$ cat src/rtl/riscv_defines.sv
// Shared types and widths for the registered execute stage and its MDU.
package riscv_defines;

    localparam int WORD_WIDTH   = 32;
    localparam int ALU_OP_WIDTH = 4;

    // RV32M operation, funct3 encoding
    typedef enum logic [2:0] {
        MDU_MUL    = 3'b000,
        MDU_MULH   = 3'b001,
        MDU_MULHSU = 3'b010,
        MDU_MULHU  = 3'b011,
        MDU_DIV    = 3'b100,
        MDU_DIVU   = 3'b101,
        MDU_REM    = 3'b110,
        MDU_REMU   = 3'b111
    } mdu_op_e;

    typedef enum logic [1:0] {
        IDLE = 2'd0,
        CALC = 2'd1,
        FIX  = 2'd2
    } mdu_state_e;

    // ALU op: {funct7[5], funct3}, so bits [2:0] double as the MDU op
    typedef enum logic [3:0] {
        ALU_ADD  = 4'b0000,
        ALU_SLL  = 4'b0001,
        ALU_SLT  = 4'b0010,
        ALU_SLTU = 4'b0011,
        ALU_XOR  = 4'b0100,
        ALU_SRL  = 4'b0101,
        ALU_OR   = 4'b0110,
        ALU_AND  = 4'b0111,
        ALU_SUB  = 4'b1000,
        ALU_SRA  = 4'b1101
    } alu_op_e;

endpackage

$ cat src/rtl/mdu_iter.sv
// Iterative RV32M multiply/divide: shift-add multiply, restoring divide,
// MDU_UNROLL bits per cycle. Result is valid while done_o is high.
module mdu_iter #(
    parameter int WORD_WIDTH = 32,
    parameter int MDU_UNROLL = 1
) (
    input  logic                  clk,
    input  logic                  rst_n,
    input  logic                  start_i,
    input  logic [2:0]            op_i,
    input  logic [WORD_WIDTH-1:0] a_i,
    input  logic [WORD_WIDTH-1:0] b_i,
    output logic                  busy_o,
    output logic                  done_o,
    output logic [WORD_WIDTH-1:0] result_o
);
    import riscv_defines::*;

    localparam int STEPS = WORD_WIDTH / MDU_UNROLL;
    localparam int CNT_W = $clog2(STEPS + 1);
    localparam logic [CNT_W-1:0]      CNT_INIT = CNT_W'(STEPS);
    localparam logic [WORD_WIDTH-1:0] MIN_VAL  = {1'b1, {(WORD_WIDTH-1){1'b0}}};

    mdu_state_e state_q, state_d;
    logic [CNT_W-1:0]      cnt_q, cnt_d;
    mdu_op_e               op_q, op_d;
    logic                  quo_neg_q, quo_neg_d;
    logic                  rem_neg_q, rem_neg_d;
    logic [WORD_WIDTH:0]   hi_q, hi_d;
    logic [WORD_WIDTH-1:0] lo_q, lo_d;
    logic [WORD_WIDTH-1:0] dsr_q, dsr_d;

    mdu_op_e               op_in;
    logic                  is_div, a_signed, b_signed, a_neg, b_neg, div_zero, div_ovf;
    logic [WORD_WIDTH-1:0] a_mag, b_mag;
    logic [WORD_WIDTH:0]   step_hi;
    logic [WORD_WIDTH-1:0] step_lo;
    logic [2*WORD_WIDTH-1:0] prod, prod_s;

    assign op_in    = mdu_op_e'(op_i);
    assign is_div   = op_i[2];
    assign a_signed = (op_in == MDU_MULH) || (op_in == MDU_MULHSU) ||
                      (op_in == MDU_DIV)  || (op_in == MDU_REM);
    assign b_signed = (op_in == MDU_MULH) || (op_in == MDU_DIV) || (op_in == MDU_REM);
    assign a_neg    = a_signed && a_i[WORD_WIDTH-1];
    assign b_neg    = b_signed && b_i[WORD_WIDTH-1];
    assign a_mag    = a_neg ? -a_i : a_i;
    assign b_mag    = b_neg ? -b_i : b_i;
    assign div_zero = is_div && (b_i == '0);
    assign div_ovf  = is_div && a_signed && (a_i == MIN_VAL) && (b_i == '1);

    // One iteration group: MDU_UNROLL multiply or divide steps on {hi, lo}
    always_comb begin
        step_hi = hi_q;
        step_lo = lo_q;
        for (int u = 0; u < MDU_UNROLL; u++) begin
            if (op_q[2]) begin
                step_hi = {step_hi[WORD_WIDTH-1:0], step_lo[WORD_WIDTH-1]};
                step_lo = {step_lo[WORD_WIDTH-2:0], 1'b0};
                if (step_hi >= {1'b0, dsr_q}) begin
                    step_hi    = step_hi - {1'b0, dsr_q};
                    step_lo[0] = 1'b1;
                end
            end else begin
                if (step_lo[0]) begin
                    step_hi = step_hi + {1'b0, dsr_q};
                end
                step_lo = {step_hi[0], step_lo[WORD_WIDTH-1:1]};
                step_hi = {1'b0, step_hi[WORD_WIDTH:1]};
            end
        end
    end

    // FSM next state plus operand/accumulator updates
    always_comb begin
        state_d   = state_q;
        cnt_d     = cnt_q;
        op_d      = op_q;
        quo_neg_d = quo_neg_q;
        rem_neg_d = rem_neg_q;
        hi_d      = hi_q;
        lo_d      = lo_q;
        dsr_d     = dsr_q;
        case (state_q)
            IDLE: begin
                if (start_i) begin
                    op_d = op_in;
                    if (div_zero) begin
                        // quotient all ones, remainder is the raw dividend
                        hi_d      = {1'b0, a_i};
                        lo_d      = '1;
                        quo_neg_d = 1'b0;
                        rem_neg_d = 1'b0;
                        state_d   = FIX;
                    end else if (div_ovf) begin
                        hi_d      = '0;
                        lo_d      = MIN_VAL;
                        quo_neg_d = 1'b0;
                        rem_neg_d = 1'b0;
                        state_d   = FIX;
                    end else begin
                        hi_d      = '0;
                        lo_d      = is_div ? a_mag : b_mag;
                        dsr_d     = is_div ? b_mag : a_mag;
                        quo_neg_d = a_neg ^ b_neg;
                        rem_neg_d = a_neg;
                        cnt_d     = CNT_INIT;
                        state_d   = CALC;
                    end
                end
            end
            CALC: begin
                hi_d  = step_hi;
                lo_d  = step_lo;
                cnt_d = cnt_q - CNT_W'(1);
                if (cnt_q == CNT_W'(1)) begin
                    state_d = FIX;
                end
            end
            FIX: begin
                state_d = IDLE;
            end
            default: begin
                state_d = IDLE;
            end
        endcase
    end

    // Control state; reset aborts any operation in flight
    always_ff @(posedge clk or negedge rst_n) begin
        if (!rst_n) begin
            state_q <= IDLE;
            cnt_q   <= '0;
        end else begin
            state_q <= state_d;
            cnt_q   <= cnt_d;
        end
    end

    // Datapath registers; only read in CALC/FIX, so no reset needed
    always_ff @(posedge clk) begin
        op_q      <= op_d;
        quo_neg_q <= quo_neg_d;
        rem_neg_q <= rem_neg_d;
        hi_q      <= hi_d;
        lo_q      <= lo_d;
        dsr_q     <= dsr_d;
    end

    assign prod   = {hi_q[WORD_WIDTH-1:0], lo_q};
    assign prod_s = quo_neg_q ? -prod : prod;

    // Sign correction and half/quotient/remainder selection
    always_comb begin
        result_o = '0;
        case (op_q)
            MDU_MUL:                           result_o = prod_s[WORD_WIDTH-1:0];
            MDU_MULH, MDU_MULHSU, MDU_MULHU:   result_o = prod_s[2*WORD_WIDTH-1:WORD_WIDTH];
            MDU_DIV, MDU_DIVU:                 result_o = quo_neg_q ? -lo_q : lo_q;
            MDU_REM, MDU_REMU:                 result_o = rem_neg_q ? -hi_q[WORD_WIDTH-1:0]
                                                                    : hi_q[WORD_WIDTH-1:0];
            default:                           result_o = '0;
        endcase
    end

    assign busy_o = (state_q != IDLE);
    assign done_o = (state_q == FIX);

endmodule

$ cat src/rtl/ex_stage_mc.sv
// Registered execute stage: immediates, ALU, branch/jump resolution,
// optional iterative MDU and a valid/ready EX/WB output register.
module ex_stage_mc #(
    parameter int WORD_WIDTH   = 32,
    parameter int RISCV_M_CORE = 1,
    parameter int MDU_UNROLL   = 1
) (
    input  logic                                   clk,
    input  logic                                   rst_n,
    input  logic                                   id_valid_i,
    output logic                                   ex_ready_o,
    input  logic [WORD_WIDTH-1:0]                  reg_rdata1_i,
    input  logic [WORD_WIDTH-1:0]                  reg_rdata2_i,
    input  logic [31:0]                            instruction_i,
    input  logic [WORD_WIDTH-1:0]                  program_count_i,
    input  logic [riscv_defines::ALU_OP_WIDTH-1:0] alu_op_ctrl_i,
    input  logic                                   stype_imm_mux_i,
    input  logic                                   auipc_flag_i,
    input  logic                                   imm_alu_mux_i,
    input  logic                                   jalr_flag_i,
    input  logic                                   jal_flag_i,
    input  logic                                   branch_flag_i,
    input  logic                                   lui_alu_bypass_i,
    input  logic                                   zeroflag_inv_i,
    input  logic                                   alu_mdu_mux_i,
    input  logic                                   wb_ready_i,
    output logic                                   wb_valid_o,
    output logic [WORD_WIDTH-1:0]                  wb_data_o,
    output logic [4:0]                             reg_waddr_o,
    output logic                                   pc_branch_ctrl_o,
    output logic [WORD_WIDTH-1:0]                  pc_branch_addr_o
);
    import riscv_defines::*;

    localparam int SHW = $clog2(WORD_WIDTH);
    localparam logic [WORD_WIDTH-1:0] LSB_CLR = {{(WORD_WIDTH-1){1'b1}}, 1'b0};

    logic [WORD_WIDTH-1:0] imm_i, imm_s, imm_b, imm_j, imm_u, imm_sel;
    logic [WORD_WIDTH-1:0] op_a, op_b, alu_res, alu_wb, redir_addr, mdu_res;
    logic signed [WORD_WIDTH-1:0] op_a_s, op_b_s;
    logic [SHW-1:0] shamt;
    logic br_taken, redir, accept, is_mdu, mdu_start, mdu_busy, mdu_done;
    logic unused_opcode;

    logic                  wb_valid_q, wb_valid_d;
    logic [WORD_WIDTH-1:0] wb_data_q, wb_data_d;
    logic [4:0]            reg_waddr_q, reg_waddr_d;
    logic [4:0]            rd_pend_q, rd_pend_d;
    logic                  redir_q, redir_d;
    logic [WORD_WIDTH-1:0] redir_addr_q, redir_addr_d;

    assign unused_opcode = ^instruction_i[6:0];

    assign imm_i = WORD_WIDTH'($signed(instruction_i[31:20]));
    assign imm_s = WORD_WIDTH'($signed({instruction_i[31:25], instruction_i[11:7]}));
    assign imm_b = WORD_WIDTH'($signed({instruction_i[31], instruction_i[7],
                                        instruction_i[30:25], instruction_i[11:8], 1'b0}));
    assign imm_j = WORD_WIDTH'($signed({instruction_i[31], instruction_i[19:12],
                                        instruction_i[20], instruction_i[30:21], 1'b0}));
    assign imm_u = WORD_WIDTH'($signed({instruction_i[31:12], 12'b0}));

    assign imm_sel = auipc_flag_i ? imm_u : (stype_imm_mux_i ? imm_s : imm_i);
    assign op_a    = auipc_flag_i ? program_count_i : reg_rdata1_i;
    assign op_b    = imm_alu_mux_i ? imm_sel : reg_rdata2_i;
    assign op_a_s  = op_a;
    assign op_b_s  = op_b;
    assign shamt   = op_b[SHW-1:0];

    // ALU
    always_comb begin
        alu_res = '0;
        case (alu_op_e'(alu_op_ctrl_i))
            ALU_ADD:  alu_res = op_a + op_b;
            ALU_SUB:  alu_res = op_a - op_b;
            ALU_SLL:  alu_res = op_a << shamt;
            ALU_SLT:  alu_res = {{(WORD_WIDTH-1){1'b0}}, op_a_s < op_b_s};
            ALU_SLTU: alu_res = {{(WORD_WIDTH-1){1'b0}}, op_a < op_b};
            ALU_XOR:  alu_res = op_a ^ op_b;
            ALU_SRL:  alu_res = op_a >> shamt;
            ALU_SRA:  alu_res = op_a_s >>> shamt;
            ALU_OR:   alu_res = op_a | op_b;
            ALU_AND:  alu_res = op_a & op_b;
            default:  alu_res = op_a + op_b;
        endcase
    end

    assign alu_wb     = lui_alu_bypass_i ? imm_u
                      : ((jal_flag_i || jalr_flag_i) ? program_count_i + WORD_WIDTH'(4) : alu_res);
    assign br_taken   = branch_flag_i && ((alu_res == '0) ^ zeroflag_inv_i);
    assign redir      = br_taken || jal_flag_i || jalr_flag_i;
    assign redir_addr = jalr_flag_i ? ((reg_rdata1_i + imm_i) & LSB_CLR)
                                    : program_count_i + (jal_flag_i ? imm_j : imm_b);

    assign ex_ready_o = !mdu_busy && (!wb_valid_q || wb_ready_i);
    assign accept     = id_valid_i && ex_ready_o;
    assign is_mdu     = (RISCV_M_CORE != 0) && alu_mdu_mux_i;
    assign mdu_start  = accept && is_mdu;

    generate
        if (RISCV_M_CORE != 0) begin : g_mdu
            mdu_iter #(
                .WORD_WIDTH (WORD_WIDTH),
                .MDU_UNROLL (MDU_UNROLL)
            ) u_mdu (
                .clk      (clk),
                .rst_n    (rst_n),
                .start_i  (mdu_start),
                .op_i     (alu_op_ctrl_i[2:0]),
                .a_i      (reg_rdata1_i),
                .b_i      (reg_rdata2_i),
                .busy_o   (mdu_busy),
                .done_o   (mdu_done),
                .result_o (mdu_res)
            );
        end else begin : g_no_mdu
            assign mdu_busy = 1'b0;
            assign mdu_done = 1'b0;
            assign mdu_res  = '0;
        end
    endgenerate

    // EX/WB register: ALU load on accept, MDU load on done, hold while stalled
    always_comb begin
        wb_valid_d   = wb_valid_q;
        wb_data_d    = wb_data_q;
        reg_waddr_d  = reg_waddr_q;
        redir_d      = redir_q;
        redir_addr_d = redir_addr_q;
        rd_pend_d    = mdu_start ? instruction_i[11:7] : rd_pend_q;
        if (accept && !is_mdu) begin
            wb_valid_d   = 1'b1;
            wb_data_d    = alu_wb;
            reg_waddr_d  = instruction_i[11:7];
            redir_d      = redir;
            redir_addr_d = redir_addr;
        end else if (mdu_done) begin
            wb_valid_d   = 1'b1;
            wb_data_d    = mdu_res;
            reg_waddr_d  = rd_pend_q;
            redir_d      = 1'b0;
            redir_addr_d = '0;
        end else if (wb_ready_i) begin
            wb_valid_d   = 1'b0;
            redir_d      = 1'b0;
        end
    end

    // Output register state
    always_ff @(posedge clk or negedge rst_n) begin
        if (!rst_n) begin
            wb_valid_q   <= 1'b0;
            wb_data_q    <= '0;
            reg_waddr_q  <= '0;
            rd_pend_q    <= '0;
            redir_q      <= 1'b0;
            redir_addr_q <= '0;
        end else begin
            wb_valid_q   <= wb_valid_d;
            wb_data_q    <= wb_data_d;
            reg_waddr_q  <= reg_waddr_d;
            rd_pend_q    <= rd_pend_d;
            redir_q      <= redir_d;
            redir_addr_q <= redir_addr_d;
        end
    end

    assign wb_valid_o       = wb_valid_q;
    assign wb_data_o        = wb_data_q;
    assign reg_waddr_o      = reg_waddr_q;
    assign pc_branch_ctrl_o = redir_q;
    assign pc_branch_addr_o = redir_addr_q;

endmodule
$ cat config.mk
export PLATFORM = ihp-sg13g2
export DESIGN_NAME = ex_stage_mc
export DESIGN_NICKNAME = d
export VERILOG_FILES = /design/src/rtl/riscv_defines.sv /design/src/rtl/mdu_iter.sv /design/src/rtl/ex_stage_mc.sv
export SDC_FILE = /design/constraint.sdc
export NUM_CORES = 2
export LEC_CHECK = 0
export ABC_AREA = 0
export ABC_CLOCK_PERIOD_IN_PS = 3200
export BUFFER_PORTS_ARGS = -buffer_cell sg13g2_buf_4
export CAP_MARGIN = 20
export CORE_MARGIN = 25
export CORE_UTILIZATION = 40
export CTS_CLUSTER_DIAMETER = 200
export DETAILED_ROUTE_END_ITERATION = 10
export SYNTH_ARGS = -nofsm -noshare
export SYNTH_HDL_FRONTEND = slang
export SYNTH_SLANG_ARGS = --single-unit
export TNS_END_PERCENT = 100
$ cat constraint.sdc
create_clock -name clk -period 3.2 [get_ports clk]
set_input_delay 0.16 -clock clk [delete_from_list [all_inputs] [get_ports clk]]
set_output_delay 0.16 -clock clk [all_outputs]
set_load 0.05 [all_outputs]
==> summary.md <==
| Metric | Value |
|---|---|
| Worst Skew | `0.0259 ns` |
| Final hold vios | `0` |
| Die area | `186,000 um2` |
| CTS Buffer Depth | `3` |
| Area occupied by multi-input gates | `41,400 um2` |
| Pin count of the biggest net entering global routing | `17` |
| Routability cong. | `0.666` |
| RSZ-0062 raised after global routing | `yes` |
| Power Dens Cells | `301 nW/um2` |
| GRT overflow | `0` |
| Seq/Total Area, Yosys | `15.6%` |
| First-pass DRT Iterations | `7` |
| #FFs+latches synth | `186` |
| Crit path time final | `3.44 ns` |
| First-pass GRT wire length | `295,000 um` |
| Metal4 wire length | `25,500 um` |
| Max-fanout violation count | `1` |
| Ant diodes | `0` |
| Area grow syn2layout | `19.1%` |
| Final worst path period share | `107%` |
| Post-synth cell types | `41` |
| Worst-Skew Late Latency | `0.31 ns` |
| Final net count | `6,075` |
| Number of top-level pins | `217` |
| Critical path type | `in2reg` |
| Final setup vio count | `2` |
| Fin Hold WS | `0.126 ns` |
| Net Sw Frac | `42.5%` |
| Crit path cell chain | `buf_4, nor2b_2, a21o_2, buf_4, mux2_1, mux4_1, buf_1, mux2_1, a221oi_1, nor2b_1, and4_1, nand4_1, buf_2, nor4_2, buf_2, nand4_1, or4_1, nor4_2, nand4_1, buf_2, o21ai_1, nand3b_1` |
| CORE AREA | `144,000 um2` |
| Peak VDD IR | `15.0 mV` |
| Filler cell count | `8,903` |
| Routed WL per cell | `35.1 um` |
| GR Util Metal3 | `21.9%` |
| Cell leakage power | `5.04 uW` |
| Mapped Avg Cell Area | `11.9 um2` |
| Via count | `40.6k` |
| DP HPWL | `178,000 um` |
| Mapped cell area | `58,300 um2` |
| Initial antenna violation count | `0` |
| Final setup margin | `-0.237 ns` |
| H-tree Lvls | `5` |
| Num Clock Sinks | `186` |
| Starting Density | `40.5%` |
| Int Pwr | `12,000 uW` |
| Gate Count Post-Synth | `4,885` |
| CTS tree | `built` |
| Post-layout util | `48.2%` |
| Clock Pin Slew Worst Setup and Hold Paths | `0.03 ns` |
| Routed Metal3 length | `89,500 um` |
| GRT Max-Usage Layer | `Metal2` |
| Vias per std cell | `6.85` |
| CP required | `3.38 ns` |
| CTS buffer count | `49` |
| Die Ht | `432 um` |
| Layout cell share with drive strength beyond 1 | `10.6%` |
| Crit path DAT | `3.61 ns` |
| Sw Pwr | `8880 uW` |
| Seq. cell area | `9120 um2` |
| Final WL | `208,000 um` |
| Slowest Stage Delay on Critical Path | `0.29 ns` |
| Relative slew slack | `74.5%` |
| Logic pwr share | `58.3%` |
| Outcome | `finished with violations` |
| Vias in the first global route | `37.7k` |
| Final slew viol count | `0` |
| Clock Power Share | `15.2%` |
| Tap Cells | `0` |
| Setup TNS | `-0.262 ns` |
| Metal4 GRT Util | `2.50%` |
| Crit Path Max Fanout | `8` |
| 1st-iter DRT viols | `3,875` |
| Chip width | `432 um` |
| Number of max-cap violations | `0` |
| Achievable frequency | `0.291 GHz` |
| Metal2 wire length | `91,000 um` |
| Metal2 Usage GRT | `32.3%` |
| Yosys warns | `1` |
| DR DRC count | `0` |
| Actual slew at the worst max-slew pin | `0.639 ns` |
| Hold Path Class | `in2async` |
| Part of the power in registers | `26.5%` |
| Port bufs | `209` |
| Number of core rows | `100` |
| Post-DRT Antenna Nets | `0` |
| Crit end category | `flop` |
| Clock root buffer master | `buf_16` |
| Slowest CP cell | `or4_1` |
| Element type at the critical path start | `input pin` |
| Failing checks | `max-fanout violations, negative setup slack` |
| Total GRT Usage | `14.0%` |
synth_stat cells:
cell | n | share of area [%]
inv_2 | 1 | 0.012
buf_1 | 444 | 5.5
and3_2 | 1 | 0.022
inv_1 | 127 | 1.2
nor4_1 | 44 | 0.82
buf_8 | 38 | 1.5
xor2_1 | 83 | 2.1
a21oi_2 | 18 | 0.45
nor2_2 | 5 | 0.093
o21ai_1 | 510 | 7.9
buf_4 | 70 | 1.7
nand3_1 | 199 | 3.1
nand2_2 | 2 | 0.037
and4_1 | 24 | 0.60
mux2_1 | 178 | 5.5
and2_1 | 87 | 1.4
nor3_2 | 11 | 0.31
nand2b_1 | 101 | 1.6
and3_1 | 34 | 0.74
nand4_1 | 61 | 1.1
buf_16 | 7 | 0.54
or3_1 | 33 | 0.72
a22oi_1 | 119 | 2.2
nor2b_2 | 5 | 0.11
dfrbpq_1 | 186 | 16
nand3b_1 | 23 | 0.50
tiehi | 1 | 0.012
nand2_1 | 551 | 6.9
nor4_2 | 7 | 0.26
nor3_1 | 116 | 1.8
or2_1 | 59 | 0.92
nor2_1 | 393 | 4.9
buf_2 | 208 | 3.2
a221oi_1 | 152 | 3.8
or4_1 | 22 | 0.55
a21oi_1 | 362 | 5.6
xnor2_1 | 340 | 8.5
and2_2 | 1 | 0.019
a21o_1 | 112 | 2.4
nor2b_1 | 84 | 1.3
mux4_1 | 66 | 4.3
layer usage:
layer   vias up  share of wire [%]
Metal1    19000                  -
Metal2    18800                 44
Metal3     2721                 43
Metal4      146                 12
Metal5        -                1.1
stage by stage:
stage / instances / total power (uW) / setup slack, ns / instance area (um2)
after floorplan: 4986 / 13700 / 0.188 / 59000
after detailed placement: 5820 / 17100 / -0.894 / 66200
final: 5934 / 20900 / -0.237 / 69400
after CTS: 5889 / 20400 / 0.0198 / 68700
after global routing: 5934 / 22000 / -0.215 / 69400
after global placement: 5819 / 17000 / -0.667 / 66100
layout make-up:
type	count	area share (%)
tie	102	1.07
inverter	128	1.01
multi-input combinational	3803	59.7
sequential	186	13.1
clock inverter	6	0.0471
timing repair buffer	1660	21.9
clock buffer	49	3.20
final timing paths:
check	startpoint	endpoint	slack, ns	cells past startpoint
worst min register to register	g_mdu.u_mdu.state_q[1]	g_mdu.u_mdu.state_q[1]	0.26	1
worst max-delay path	imm_alu_mux_i	pc_branch_ctrl_o	-0.24	22
worst min-delay path	rst_n	wb_data_o[13]	0.13	1
worst max register to register	g_mdu.u_mdu.hi_q[0]	wb_data_o[31]	0.11	19
min in group clk	branch_flag_i	pc_branch_ctrl_o	0.17	4
max in group asynchronous	rst_n	g_mdu.u_mdu.cnt_q[4]	2.27	4
state kept, by name, summed over array words and instances, names as in the netlist, 2 cells and up:
name	cells
g_mdu.u_mdu.cnt_q	6
g_mdu.u_mdu.op_q	3
wb_data_o	32
g_mdu.u_mdu.hi_q	33
reg_waddr_o	5
g_mdu.u_mdu.dsr_q	32
g_mdu.u_mdu.state_q	2
pc_branch_addr_o	32
rd_pend_q	5
g_mdu.u_mdu.lo_q	32
what timing repair did:
action / CTS / global route
hold endpoints to repair: 2 / 0
setup buffers: 13 / 46
gates resized for setup: 20 / 84
pin swaps: 16 / 55
endpoints found under the setup margin: 1 / 58
hold buffers: 2 / 0
power by group through the flow:
| stage | combinational [uW] | sequential [uW] | clock [uW] |
|---|---|---|---|
| 3_3_place_gp | 11500 | 5500 | 0 |
| 2_1_floorplan | 8170 | 5550 | 0 |
| 3_5_place_dp | 11600 | 5520 | 0 |
| 6_report | 12200 | 5530 | 3180 |
| 5_1_grt | 13100 | 5630 | 3280 |
| 4_1_cts | 11800 | 5500 | 3180 |
cells by family after synthesis:
group | count (synthesis) | synth area share, %
and+or+nand+nor | 1863 | 27.7
AOI/OAI and AO/OA | 1273 | 22.5
buffers and inverters | 895 | 13.8
xor gates and xnor gates | 423 | 10.5
muxes | 244 | 9.85
DFF | 186 | 15.6
other | 1 | 0.0124
critical path, delay by kind of cell:
family          cells  cell delay, ns
mux                 3            0.58
simple gates       10            1.60
buf+inv             6            0.72
compound gates      3            0.53
layout by cell type (no fill, tap or decap), types with 17 or more instances in the layout:
cell      count
and3_1       34
a22oi_1     119
nor2_1      392
o21ai_1     510
nor4_1       34
or2_1        59
dfrbpq_1    180
or3_1        33
buf_1      1184
nand3b_1     23
nand3_1     199
mux2_1      175
xnor2_1     340
buf_2       170
tiehi       102
a21oi_1     350
nand4_1      61
a221oi_1    152
nand2b_1     99
nor2b_1      84
or4_1        22
mux4_1       66
inv_1       132
nor4_2       17
xor2_1       83
nand2_1     548
a21oi_2      30
and4_1       22
nor3_1      109
buf_8        52
buf_16       53
buf_4       248
nor3_2       18
a21o_1      103
and2_1       87
(Power assumes the default switching activity.)
